--- src/rtl/bus_timer_if.sv ---
// CPU-side bus bundle for bus_timer: address, write data/enable in; read data, ready
// and interrupt out.
interface bus_timer_if;
   logic [15:0] AB;
   logic [7:0]  DI;
   logic        WE;
   logic [7:0]  DO;
   logic        DOV;
   logic        RDY;
   logic        IRQ;

   modport slave (
      input  AB,
      input  DI,
      input  WE,
      output DO,
      output DOV,
      output RDY,
      output IRQ
   );

   modport master (
      output AB,
      output DI,
      output WE,
      input  DO,
      input  DOV,
      input  RDY,
      input  IRQ
   );
endinterface

--- src/rtl/bus_timer.sv ---
// 65C02 bus responder: 8-byte register window with programmable wait states and a
// 16-bit down-counting timer with level interrupt.
module bus_timer #(
   parameter logic [15:0] BASE = 16'hFE00,
   parameter int unsigned WAIT = 1,
   parameter logic [7:0]  ID   = 8'h65
) (
   input logic        clk,
   input logic        RST,
   bus_timer_if.slave bus
);

   localparam logic [3:0] WaitCycles = 4'(WAIT);
   localparam bit         HasWait    = (WAIT != 0);

   typedef enum logic {StIdle, StWaiting} state_e;

   state_e      state_q;
   logic [3:0]  wcnt_q;

   logic        sel;
   logic        rdy;
   logic        commit;
   logic        wr;
   logic        rd;
   logic [2:0]  addr;

   logic        en_q, en_d;
   logic        reload_q, reload_d;
   logic        ien_q, ien_d;
   logic        exp_q, exp_d;
   logic [15:0] load_q, load_d;
   logic [15:0] cnt_q, cnt_d;
   logic [7:0]  snap_q, snap_d;
   logic [7:0]  scratch_q, scratch_d;
   logic [7:0]  do_q, do_d;
   logic        dov_q, dov_d;
   logic [7:0]  rdata;
   logic        expire;

   assign addr   = bus.AB[2:0];
   assign sel    = (bus.AB[15:3] == BASE[15:3]);
   assign commit = sel & rdy;
   assign wr     = commit & bus.WE;
   assign rd     = commit & ~bus.WE;
   assign expire = en_q & (cnt_q == 16'd0);

   // RDY only ever drops while this window is addressed.
   always_comb begin
      rdy = 1'b1;
      unique case (state_q)
         StIdle:    rdy = ~(sel & HasWait);
         StWaiting: rdy = ~sel | (wcnt_q == 4'd0);
         default:   rdy = 1'b1;
      endcase
   end

   always_ff @(posedge clk) begin
      if (RST) begin
         state_q <= StIdle;
         wcnt_q  <= 4'd0;
      end else begin
         unique case (state_q)
            StIdle: begin
               if (sel && HasWait) begin
                  wcnt_q  <= WaitCycles - 4'd1;
                  state_q <= StWaiting;
               end
            end
            StWaiting: begin
               if (!sel || wcnt_q == 4'd0) begin
                  state_q <= StIdle;
               end else begin
                  wcnt_q <= wcnt_q - 4'd1;
               end
            end
            default: state_q <= StIdle;
         endcase
      end
   end

   always_comb begin
      rdata = 8'h00;
      case (addr)
         3'd0:    rdata = {5'b0, ien_q, reload_q, en_q};
         3'd1:    rdata = {7'b0, exp_q};
         3'd2:    rdata = load_q[7:0];
         3'd3:    rdata = load_q[15:8];
         3'd4:    rdata = cnt_q[7:0];
         3'd5:    rdata = snap_q;
         3'd6:    rdata = scratch_q;
         default: rdata = ID;
      endcase
   end

   // Priority order: timer step, then CPU writes override, then expiry sets EXP last.
   always_comb begin
      en_d      = en_q;
      reload_d  = reload_q;
      ien_d     = ien_q;
      exp_d     = exp_q;
      load_d    = load_q;
      cnt_d     = cnt_q;
      snap_d    = snap_q;
      scratch_d = scratch_q;
      do_d      = do_q;
      dov_d     = rd;

      if (en_q) begin
         if (cnt_q != 16'd0) begin
            cnt_d = cnt_q - 16'd1;
         end else if (reload_q) begin
            cnt_d = load_q;
         end else begin
            en_d = 1'b0;
         end
      end

      if (wr) begin
         case (addr)
            3'd0: {ien_d, reload_d, en_d} = bus.DI[2:0];
            3'd1: begin
               if (bus.DI[0]) exp_d = 1'b0;
            end
            3'd2: load_d[7:0] = bus.DI;
            3'd3: begin
               load_d[15:8] = bus.DI;
               cnt_d        = {bus.DI, load_q[7:0]};
            end
            3'd6: scratch_d = bus.DI;
            default: ;
         endcase
      end

      if (expire) exp_d = 1'b1;

      if (rd) begin
         do_d = rdata;
         if (addr == 3'd4) snap_d = cnt_q[15:8];
      end
   end

   always_ff @(posedge clk) begin
      if (RST) begin
         en_q      <= 1'b0;
         reload_q  <= 1'b0;
         ien_q     <= 1'b0;
         exp_q     <= 1'b0;
         load_q    <= 16'd0;
         cnt_q     <= 16'd0;
         snap_q    <= 8'd0;
         scratch_q <= 8'd0;
         do_q      <= 8'd0;
         dov_q     <= 1'b0;
      end else begin
         en_q      <= en_d;
         reload_q  <= reload_d;
         ien_q     <= ien_d;
         exp_q     <= exp_d;
         load_q    <= load_d;
         cnt_q     <= cnt_d;
         snap_q    <= snap_d;
         scratch_q <= scratch_d;
         do_q      <= do_d;
         dov_q     <= dov_d;
      end
   end

   assign bus.RDY = rdy;
   assign bus.DO  = do_q;
   assign bus.DOV = dov_q;
   assign bus.IRQ = exp_q & ien_q;

endmodule
--- src/flat_wrapper.sv ---
// flat-port wrapper written by rule: the top's interface ports become plain ports
module bus_timer_flat 
#(
   parameter logic [15:0] BASE = 16'hFE00,
   parameter int unsigned WAIT = 1,
   parameter logic [7:0]  ID   = 8'h65
)
  (clk, RST, bus_AB, bus_DI, bus_WE, bus_DO, bus_DOV, bus_RDY, bus_IRQ);
  bus_timer_if bus_i ();
  input logic clk;
  input logic RST;
  input wire logic [$bits(bus_i.AB)-1:0] bus_AB;
  input wire logic [$bits(bus_i.DI)-1:0] bus_DI;
  input wire logic [$bits(bus_i.WE)-1:0] bus_WE;
  output wire logic [$bits(bus_i.DO)-1:0] bus_DO;
  output wire logic [$bits(bus_i.DOV)-1:0] bus_DOV;
  output wire logic [$bits(bus_i.RDY)-1:0] bus_RDY;
  output wire logic [$bits(bus_i.IRQ)-1:0] bus_IRQ;
  assign bus_i.AB = bus_AB;
  assign bus_i.DI = bus_DI;
  assign bus_i.WE = bus_WE;
  assign bus_DO = bus_i.DO;
  assign bus_DOV = bus_i.DOV;
  assign bus_RDY = bus_i.RDY;
  assign bus_IRQ = bus_i.IRQ;
  bus_timer #(.BASE(BASE), .WAIT(WAIT), .ID(ID)) u_core (.clk(clk), .RST(RST), .bus(bus_i));
endmodule
--- config.mk ---
export PLATFORM = asap7
export DESIGN_NAME = bus_timer_flat
export DESIGN_NICKNAME = d
export VERILOG_FILES = /design/src/rtl/bus_timer_if.sv /design/src/rtl/bus_timer.sv /design/src/flat_wrapper.sv
export SDC_FILE = /design/constraint.sdc
export NUM_CORES = 1
export LEC_CHECK = 0
export ABC_CLOCK_PERIOD_IN_PS = 260
export BUFFER_PORTS_ARGS = -buffer_cell BUFx2_ASAP7_75t_R
export CORE_MARGIN = 1
export CORE_UTILIZATION = 60
export CORNER = BC
export DETAILED_ROUTE_END_ITERATION = 16
export GPL_TIMING_DRIVEN = 0
export PLACE_DENSITY = 0.84
export SYNTH_ARGS = -nofsm -noshare
export SYNTH_HDL_FRONTEND = slang
export SYNTH_SLANG_ARGS = --single-unit
--- constraint.sdc ---
# times in ps, capacitances in fF
create_clock -name clk -period 260 [get_ports clk]
set_input_delay 13 -clock clk [delete_from_list [all_inputs] [get_ports clk]]
set_output_delay 13 -clock clk [all_outputs]
set_load 0.5 [all_outputs]
==> results of run 1 <==
[worst min path at each step]
stage | to | slack, ps
floorplan | u_core.cnt_q[13] | 21
global placement | u_core.wcnt_q[2] | 36
detailed placement | u_core.wcnt_q[2] | 35
CTS | u_core.load_q[8] | 0.5
global route | u_core.scratch_q[5] | 1
finish | u_core.load_q[13] | 3
[power groups by stage]
stage	clock (mW)	sequential (mW)	combinational (mW)
floorplan	0	0.395	0.0293
global placement	0	0.395	0.0467
detailed placement	0	0.395	0.0472
CTS	0.331	0.380	0.0537
global route	0.342	0.380	0.0567
finish	0.331	0.380	0.0548
[cell usage in the layout, fill, tap and decap left out]
cell type,Yosys,final
BUFx6f,2,2
OR3x1,15,15
AND2x2,27,27
XOR2x2,1,1
INVx5,0,1
AND5x1,6,6
AOI211x1,3,3
XNOR2x2,9,9
OA33x2,1,1
OA31x2,11,11
AO221x1,7,7
OA22x2,1,1
OR4x1,5,5
OA21x2,16,16
AOI221x1,1,1
AND4x1,20,20
NOR3x1,1,1
INVx1,47,47
OR5x1,4,4
AND3x1,38,38
AOI21x1,9,9
OAI21x1,6,6
AND4x2,1,1
NOR2x1,16,16
AO21x1,12,12
OA211x2,43,43
OAI22x1,6,6
NAND3x1,1,1
INVx3,0,2
DFFHQNx1,66,66
AO21x2,1,1
AO32x1,1,1
BUFx24,0,2
AND5x2,1,1
OR2x2,10,10
INVx6,0,2
NAND2x1,45,45
BUFx2,29,93
BUFx3,2,2
[final cells by class]
class	count	area [µm²]
fill	504	28.8
clock inverter	5	0.481
inverter	47	2.06
clock buffer	11	1.53
timing repair buffer	55	4.01
sequential	66	19.2
multi-input combinational	318	34.2
buffer	33	2.58
tap	72	2.10
[cells by family (layout without fill, tap and decap cells)]
group,Yosys count,in the layout,synth area share [%]
and+or+nand+nor,190,190,30.4
AOI/OAI and AO/OA,118,118,25.8
buffers and inverters,80,151,7.98
DFF,66,66,33.1
xor gates and xnor gates,10,10,2.76
[per-stage QoR]
stage	hold WS, ps	total power [mW]	util, %	setup slack (ps)	std cells
global route	1.11	0.778	69.7	6.89	607
detailed placement	35.3	0.443	66.2	23.6	572
CTS	0.517	0.765	69.7	18.7	606
finish	3.28	0.766	69.7	17.4	607
floorplan	21.0	0.425	-	41.0	464
global placement	36.4	0.442	66.2	25.3	572
[metal layers]
layer	up-vias	share of wire [%]	global-route usage, %
M1	1790	-	-
M2	2508	33	28.2
M3	398	49	25.3
M4	53	14	3.23
M5	0	4.2	4.58
M6	0	0	0
M7	-	0	0
[flip-flops by register name, summed over array words and instances (netlist names)]
register / flops
u_core.snap_q: 8
u_core.scratch_q: 8
u_core.cnt_q: 16
u_core.en_q: 1
u_core.wcnt_q: 4
u_core.state_q: 1
u_core.ien_q: 1
u_core.bus.DOV: 1
u_core.exp_q: 1
u_core.bus.DO: 8
u_core.load_q: 16
u_core.reload_q: 1
[worst max-delay path, delay by kind of cell (launching register included)]
| kind | cells | cell delay [ps] |
|---|---|---|
| buffers and inverters | 2 | 38 |
| DFF | 1 | 55 |
| and+or+nand+nor | 3 | 86 |
[repair_timing]
| item | 4_1_cts | 5_1_grt |
|---|---|---|
| hold endpoints to repair | 38 | 2 |
| hold buffers | 18 | 1 |
| setup buffers | 0 | 0 |
==> impl_results.md, run 1 <==
- Seq pwr share: 49.6%
- Setup violators final: 0
- Critical R2R Launch: u_core.wcnt_q[0]
- Residual DRC: 0
- CTS clk-pin slew, worst paths: 29 ps
- Net Count, Synth: 491
- M3 Wirelength: 690 µm
- Fmax: 4120 MHz
- Final-stage net count: 557
- Peak VDD IR: 5100 µV
- CTS tree: done
- CTS max path bufs: 2
- P_sw: 199 µW
- Synth cell types: 35
- Row count: 36
- Starting Density: 61.2%
- Post-synth top area share: 33.1%
- Port Buffers: 36
- M2 WL: 471 µm
- Final Slew Violations: 0
- Final worst path period share: 93.3%
- DP Wirelength: 1030 µm
- Worst R2R Path Depth: 7
- M4 WL: 192 µm
- Critical Path End Type: output pin
- Synth warn: 1
- CP Launch Point: u_core.wcnt_q[0]
- Number of synthesized register bits: 66
- Worst hold stages: 3
- Int Power: 567 µW
- Cts repair resizes: 0
- Die width: 11.8 µm
- Final hold vios: 0
- Largest net degree at the start of global routing: 14
- Status: finished clean
- PwrDens: 11600 nW/µm²
- Htree depth: 3
- Dominant cell type by area after synthesis: DFFHQNx1
- Final instance area: 66.3 µm²
- Avg Cell Area, Syn: 0.125 µm²
- Clock latency on the worst-skew pair: 49 ps
- Area after DPL: 62.9 µm²
- Ant diodes: 0
- Core Area: 95.0 µm²
- Post-Syn Instances: 464
- Via count: 4749
- Worst setup endpoint: bus_RDY
- Pre-antenna DRT Iters: 4
- Num CTS Buffers: 9
- Synth Cell Area: 58.1 µm²
- Worst-path fanout max: 8
- Cell mode on critical path: AND3x1
- Sequential cell area fraction in the yosys report: 33.1%
- Layout cell share with drive strength beyond 1: 42.2%
- Reg-to-reg slack, setup: 19 ps
- Chip Height: 11.8 µm
- Period minus WS final: 243 ps
- Critical Path RT: 247 ps
- Max stage delay on crit path: 55 ps
- RSZ-0062 raised after global routing: no
- DR vias/cell: 7.82
- Synth top cells by count: 66 x DFFHQNx1, 47 x INVx1, 45 x NAND2x1, 43 x OA211x2, 38 x AND3x1
- Most frequent cell after synthesis: DFFHQNx1
- GRT Util Overall: 12.6%
- Sw Ratio: 26.0%
- P_leak: 44.9 nW
- CP max-delay cell: DFFHQNx1
- Hold Crit Start: bus_DI[5]
- Synth top area cells: DFFHQNx1 33%, OA211x2 8.6%, NAND2x1 6.8%
- Tightest Hold Check Type: in -> reg
- Wirelength per Cell: 2.33 µm
- CTS root buf: BUFx2
- Logic gate share of total power: 7.2%
- Clk sink count: 66
- Gr ovfl total: 0
- Relative slew slack: 78.6%
- Die area: 140 µm²
- Vias in the first global route: 4348
- Fraction of registers with async set/reset: 0%
- Initial drt markers: 129
- MaxCap Viol Count: 0
- GPL Wtd Cong: 0.616
- First-pass GRT wire length: 2170 µm
- Setup CP Type: reg -> out
- Top-Level Pins: 38
- Routed wire length: 1410 µm
- Setup TNS: 0 ps
- Post-route clock skew: 4.65 ps
- Clock power frac: 43.2%
- WP data arrival: 230 ps
- Cell Chain, Critical Path: AND3x1, NAND3x1, AND3x1, INVx1, BUFx2
- Area delta synth->final: 14.0%
- Worst setup SP type: register
- Main flop type after synthesis: DFFHQNx1
- Worst slew pin tran: 68.4 ps
- ANT nets after route: 0
- R2r endpoint: u_core.snap_q[6]
(Power assumes the default switching activity.)
==> run 2, diff against run 1 <==
==> constraint.sdc (replaced) <==
# times in ps, capacitances in fF
create_clock -name clk -period 260 [get_ports clk]
set_input_delay 39 -clock clk [delete_from_list [all_inputs] [get_ports clk]]
set_output_delay 39 -clock clk [all_outputs]
set_load 0.5 [all_outputs]
==> run 2 against run 1 <==
- sequential share of layout area grew 0.60 points
- combinational power shrank 12%
- worst setup slack lost 4.7 ps
- routed wire length shrank 3.0%
- utilization shrank 1.4 points
- final cell count shrank 3.0%
- total power shrank 1.1%
- fmax shrank 1.9%
- critical path depth is the same
- non-clock buffer count shrank 18
- critical endpoint unchanged
==> impl_results.md, run 2 (synthesized netlist as in run 1, its figures left out) <==
- Status: finished clean
- Clk sink count: 66 (unchanged)
- Setup violators final: 0 (unchanged)
- Critical Path RT: 221 ps (-26 ps)
- Most frequent cells in the layout: 74 x BUFx2, 65 x DFFHQNx1, 47 x INVx1, 45 x NAND2x1, 43 x OA211x2
- First-pass GRT wire length: 2120 µm (-2.1%)
- Worst-path fanout max: 6 (-2)
- Chip Height: 11.8 µm (unchanged)
- Peak VDD IR: 4980 µV (-2.4%)
- Vias in the first global route: 4243 (-2.4%)
- Die width: 11.8 µm (unchanged)
- Worst hold stages: 2 (-1)
- R2r endpoint: u_core.snap_q[6]
- Setup TNS: 0 ps (unchanged)
- Reg-to-reg slack, setup: 16 ps (-4 ps)
- Post-route clock skew: 4.57 ps (-0.0802 ps)
- Relative slew slack: 78.6% (about the same)
- CTS clk-pin slew, worst paths: 29 ps (about the same)
- Tightest Hold Check Type: in -> reg
- Clock latency on the worst-skew pair: 49 ps (about the same)
- Via count: 4594 (-3.3%)
- Wirelength per Cell: 2.33 µm (about the same)
- DP Wirelength: 1030 µm (unchanged)
- P_leak: 44.3 nW (-1.4%)
- Largest net degree at the start of global routing: 14 (unchanged)
- Commonest non-fill, non-tap cell in the layout: BUFx2
- Cell mode on critical path: AND3x1
- Final-stage net count: 539 (-3.2%)
- Core Area: 95.0 µm² (unchanged)
- Max stage delay on crit path: 55 ps (about the same)
- Period minus WS final: 247 ps (+4.68 ps)
- Residual DRC: 0 (unchanged)
- Worst slew pin tran: 68.6 ps (+0.175 ps)
- RSZ-0062 raised after global routing: no
- Hold_ws: 8.61 ps (+5.33 ps)
- WP data arrival: 208 ps (-21 ps)
- CTS tree: done
- Area delta synth->final: 11.8%
- Hold path endpoint: u_core.wcnt_q[1]
- Worst R2R Path Depth: 8 (+1)
- Final worst path period share: 95.1% (+1.8 points)
- Top-Level Pins: 38 (unchanged)
- CTS max path bufs: 2 (unchanged)
- Critical Path End Type: output pin
- Row count: 36 (unchanged)
- M4 WL: 185 µm (-3.6%)
- Routed wire length: 1370 µm (-3.0%)
- Final Slew Violations: 0 (unchanged)
- PwrDens: 11700 nW/µm² (+0.86%)
- MaxCap Viol Count: 0 (unchanged)
- Pre-antenna DRT Iters: 4 (unchanged)
- Layout cell share with drive strength beyond 1: 40.4% (-1.8 points)
- Ant diodes: 0 (unchanged)
- Final hold vios: 0 (unchanged)
- Fmax: 4040 MHz (-1.9%)
- Regs by FF count: u_core.cnt_q x16, u_core.load_q x16
- CTS root buf: BUFx2
- Cell Chain, Critical Path: AND3x1, NAND3x1, AND3x1, INVx1, BUFx2
- M3 Wirelength: 672 µm (-2.6%)
- Die area: 140 µm² (unchanged)
- Htree depth: 3 (unchanged)
- Worst setup SP type: register
- GRT Util Overall: 12.3% (-0.26 points)
- Port Buffers: 36 (unchanged)
- Starting Density: 61.2% (unchanged)
- ANT nets after route: 0 (unchanged)
- CP max-delay cell: DFFHQNx2
- Critical R2R Launch: u_core.wcnt_q[0]
- Initial drt markers: 113 (-12%)
- GPL Wtd Cong: 0.616 (unchanged)
- M2 WL: 463 µm (-1.7%)
- Num CTS Buffers: 9 (unchanged)
- Setup CP Type: reg -> out
- Hold Crit Start: RST
- Gr ovfl total: 0 (unchanged)
- DR vias/cell: 7.80 (-0.31%)
## run 2: cell count changes in the layout (fill, tap and decap cells not counted)
| cell | before | now |
|---|---|---|
| BUFx3 | 2 | 3 |
| BUFx2 | 93 | 74 |
| DFFHQNx1 | 66 | 65 |
| DFFHQNx2 | 0 | 1 |
## run 2: repair_timing
item | in CTS | in global routing
gates resized for setup | 1 | 0
hold buffers | 0 | 0
setup buffers | 1 | 0
setup endpoints to repair | 1 | 0
## run 2: critical path: cells and delay by family (launching register included)
kind                   cells  cell delay (ps)
buffers and inverters      2               37
and+or+nand+nor            3               66
DFF                        1               55
## run 2: how the worst max path moves through the flow
stage / start / to / slack, ps / cells after the start
3_3_place_gp: bus_AB[8] / u_core.snap_q[6] / 23 / 8
4_1_cts: u_core.wcnt_q[0] / bus_RDY / 12 / 5
6_report: u_core.wcnt_q[0] / bus_RDY / 13 / 5
3_5_place_dp: bus_AB[8] / u_core.snap_q[6] / 22 / 8
5_1_grt: u_core.state_q / bus_RDY / 0.8 / 5
2_1_floorplan: u_core.cnt_q[1] / u_core.cnt_q[12] / 41 / 7
## run 2: report_power, final
part	switching, mW	total, mW	leakage, nW	internal, mW
Sequential	0.00000116	0.380	10.9	0.380
Combinational	0.0298	0.0481	31.6	0.0182
Clock	0.166	0.330	1.68	0.164
Total	0.196	0.757	44.3	0.562
## run 2: cell type report
cell class | count | area, µm²
fillers | 526 | 30.0
clock inverters | 5 | 0.481
plain buffers | 33 | 2.58
flip-flops and latches | 66 | 19.3
multi-input cells | 318 | 34.2
repair buffers | 37 | 2.71
well taps | 72 | 2.10
inverters | 47 | 2.06
clock buffers | 11 | 1.53
## run 2: metal layers
layer | vias up | share of wire (%) | global-route usage [%]
M3 | 374 | 49 | 24.8
M7 | - | 0 | 0
M2 | 2422 | 34 | 28.1
M1 | 1754 | - | -
M6 | 0 | 0 | 0
M4 | 44 | 13 | 3.14
M5 | 0 | 3.6 | 3.98
## run 2: metrics by stage
| step | setup slack, ps | power, mW | instance area, µm² | instances | utilization (%) |
|---|---|---|---|---|---|
| final | 12.7 | 0.757 | 65.0 | 589 | 68.4 |
| after global routing | 0.758 | 0.771 | 65.0 | 589 | 68.4 |
| after CTS | 11.7 | 0.758 | 65.0 | 589 | 68.4 |
| after floorplan | 41.0 | 0.425 | 58.1 | 464 | - |
| after global placement | 23.1 | 0.442 | 62.9 | 572 | 66.2 |
| after detailed placement | 21.8 | 0.443 | 62.9 | 572 | 66.2 |
==> run 3, diff against run 2 <==
--- a/config.mk
+++ b/config.mk
@@ -7,12 +7,14 @@
 export LEC_CHECK = 0
 export ABC_CLOCK_PERIOD_IN_PS = 260
 export BUFFER_PORTS_ARGS = -buffer_cell BUFx2_ASAP7_75t_R
+export CORE_ASPECT_RATIO = 1.5
 export CORE_MARGIN = 1
 export CORE_UTILIZATION = 60
 export CORNER = BC
 export DETAILED_ROUTE_END_ITERATION = 16
 export GPL_TIMING_DRIVEN = 0
 export PLACE_DENSITY = 0.84
+export REMOVE_ABC_BUFFERS = 1
 export SYNTH_ARGS = -nofsm -noshare
 export SYNTH_HDL_FRONTEND = slang
 export SYNTH_SLANG_ARGS = --single-unit
==> run 3 against run 2 <==
- the flow now finishes with violations (negative setup slack)
- utilization down 1.3 points
- sequential power about the same
- first-iteration DRC count up 7.1%
- critical path depth unchanged
- count of clock-buffer cells in the layout up 2
- flip-flop and latch count unchanged
==> impl_results.md, run 3 (synthesized netlist as in run 1, its figures left out) <==
- GPL Wtd Cong: 0.568 (-7.8%)
- WP data arrival: 309 ps (+100 ps)
- Fmax: 3790 MHz (-6.2%)
- Cell Chain, Critical Path: AND3x1, NAND3x1, OR4x2, OA211x2, OA31x2
- Final instance area: 63.7 µm² (-2.0%)
- Worst slew pin tran: 279 ps (+211 ps)
- Tightest Hold Check Type: in -> reg
- Chip Height: 14.1 µm (+19%)
- Regs by FF count: u_core.cnt_q x16, u_core.load_q x16
- Hold Crit Start: RST
- Post-route clock skew: 2.98 ps (-1.59 ps)
- CP max-delay cell: OR4x2
- Setup CP Type: reg -> reg
- Commonest non-fill, non-tap cell in the layout: DFFHQNx1
- Buf+Inv Stages, Crit Path: 0 (-2)
- Htree depth: 3 (unchanged)
- DP Wirelength: 875 µm (-15%)
- Clock latency on the worst-skew pair: 48 ps (-2 ps)
- Top-Level Pins: 38 (unchanged)
- Pre-antenna DRT Iters: 4 (unchanged)
- Peak VDD IR: 4560 µV (-8.5%)
- Wirelength per Cell: 2.19 µm (-5.9%)
- CTS clk-pin slew, worst paths: 18 ps (-11 ps)
- Starting Density: 61.2% (about the same)
- Worst-path fanout max: 40 (+34)
- CTS tree: done
- Final hold vios: 0 (unchanged)
- Layout cell share with drive strength beyond 1: 37.1% (-3.3 points)
- P_leak: 42.4 nW (-4.1%)
- Fillcell total: 495 (-5.9%)
- Port Buffers: 37 (+2.8%)
- Vias in the first global route: 4058 (-4.4%)
- Register cell area after layout: 19.3 µm² (unchanged)
- Final worst path period share: 101% (+6.3 points)
- Routed wire length: 1260 µm (-8.0%)
- Status: complete, but fails checks
- Row count: 44 (+22%)
- Largest net degree at the start of global routing: 64 (+50)
- Via count: 4446 (-3.2%)
- Initial drt markers: 121 (+7.1%)
- Worst setup SP type: register
- RSZ-0062 raised after global routing: no
- Hold_ws: 7.96 ps (-0.651 ps)
- Area after DPL: 60.8 µm² (-3.2%)
- MaxCap Viol Count: 0 (unchanged)
- Die width: 10.0 µm (-15%)
- Max stage delay on crit path: 68 ps (+13 ps)
- Setup TNS: -3.71 ps (-3.71 ps)
- Area used by multi-input combinational logic: 34.3 µm² (about the same)
- Critical Path RT: 305 ps (+84 ps)
- Setup violators final: 1 (+1)
- CTS root buf: BUFx4
- First-pass GRT wire length: 1970 µm (-7.2%)
- CTS max path bufs: 2 (unchanged)
- Area delta synth->final: 9.58%
- Most frequent cells in the layout: 65 x DFFHQNx1, 47 x INVx1, 45 x NAND2x1, 43 x OA211x2, 38 x AND3x1
- Num CTS Buffers: 9 (unchanged)
- Core Area: 94.9 µm² (about the same)
- Critical Path End Type: register
- DR vias/cell: 7.72 (-1.0%)
- Final Slew Violations: 0 (unchanged)
- Die area: 141 µm² (+0.58%)
- Worst setup margin: -3.71 ps (-16.4 ps)
- Largest delay share family, worst path: simple AND/OR/NAND/NOR gates
- Relative slew slack: 12.7% (-66 points)
- Period minus WS final: 264 ps (+16.4 ps)
- Failing checks: negative setup slack
- Final-stage net count: 510 (-5.4%)
- CP Launch Point: u_core.wcnt_q[1]
- ANT nets after route: 0 (unchanged)
- Residual DRC: 0 (unchanged)
- Clk sink count: 66 (unchanged)
- PwrDens: 12900 nW/µm² (+11%)
- GRT Util Overall: 11.2% (-1.1 points)
- Gr ovfl total: 0 (unchanged)
- Critical R2R Launch: u_core.wcnt_q[1]
- Ant diodes: 0 (unchanged)
[run 3: repair_timing]
item	in CTS	in global routing
hold buffers	0	0
pin swaps	2	1
endpoints found under the setup margin	22	4
setup buffers	0	4
resized for setup	2	0
[run 3: layout make-up]
class / instances / area share, %
Tap cell: 88 / 4.03
Sequential cell: 66 / 30.2
Timing Repair Buffer: 41 / 4.78
Multi-Input combinational cell: 318 / 53.8
Clock inverter: 3 / 0.389
Clock buffer: 13 / 3.55
Inverter: 47 / 3.23
[run 3: worst paths after layout]
path / cells after the start / end / slack [ps]
worst min register to register: 2 / u_core.bus.DO[1] / 45
worst max-delay path: 5 / u_core.cnt_q[14] / -4
worst max register to register: 5 / u_core.cnt_q[14] / -4
worst min-delay path: 2 / u_core.wcnt_q[1] / 8
[run 3: per-stage QoR]
step / worst slack [ps] / power (mW) / instances / utilization (%)
after floorplan: -18.3 / 0.416 / 431 / -
after global placement: -64.8 / 0.438 / 556 / 64.1
after detailed placement: -66.2 / 0.438 / 556 / 64.1
after CTS: 2.39 / 0.820 / 572 / 66.7
after global routing: 0.147 / 0.835 / 576 / 67.1
final: -3.71 / 0.821 / 576 / 67.1
[run 3: routing by layer]
metal / GRT usage (%) / routed length [µm]
M6: 0 / 0
M7: 0 / 0
M4: 3.11 / 142
M2: 23.0 / 408
M3: 23.7 / 655
M5: 4.72 / 56
[run 3: worst register-to-register path, stage delays in order, from the launching register on]
cell and delay, ps:
DFFHQNx1 48, AND3x1 31, NAND3x1 18, OR4x2 69, OA211x2 78, OA31x2 18
[run 3: power by group]
| group | internal [mW] | switching [mW] | leakage (nW) |
|---|---|---|---|
| registers | 0.381 | 0.00000112 | 10.9 |
| clock network | 0.243 | 0.154 | 2.23 |
| logic | 0.0151 | 0.0286 | 29.3 |
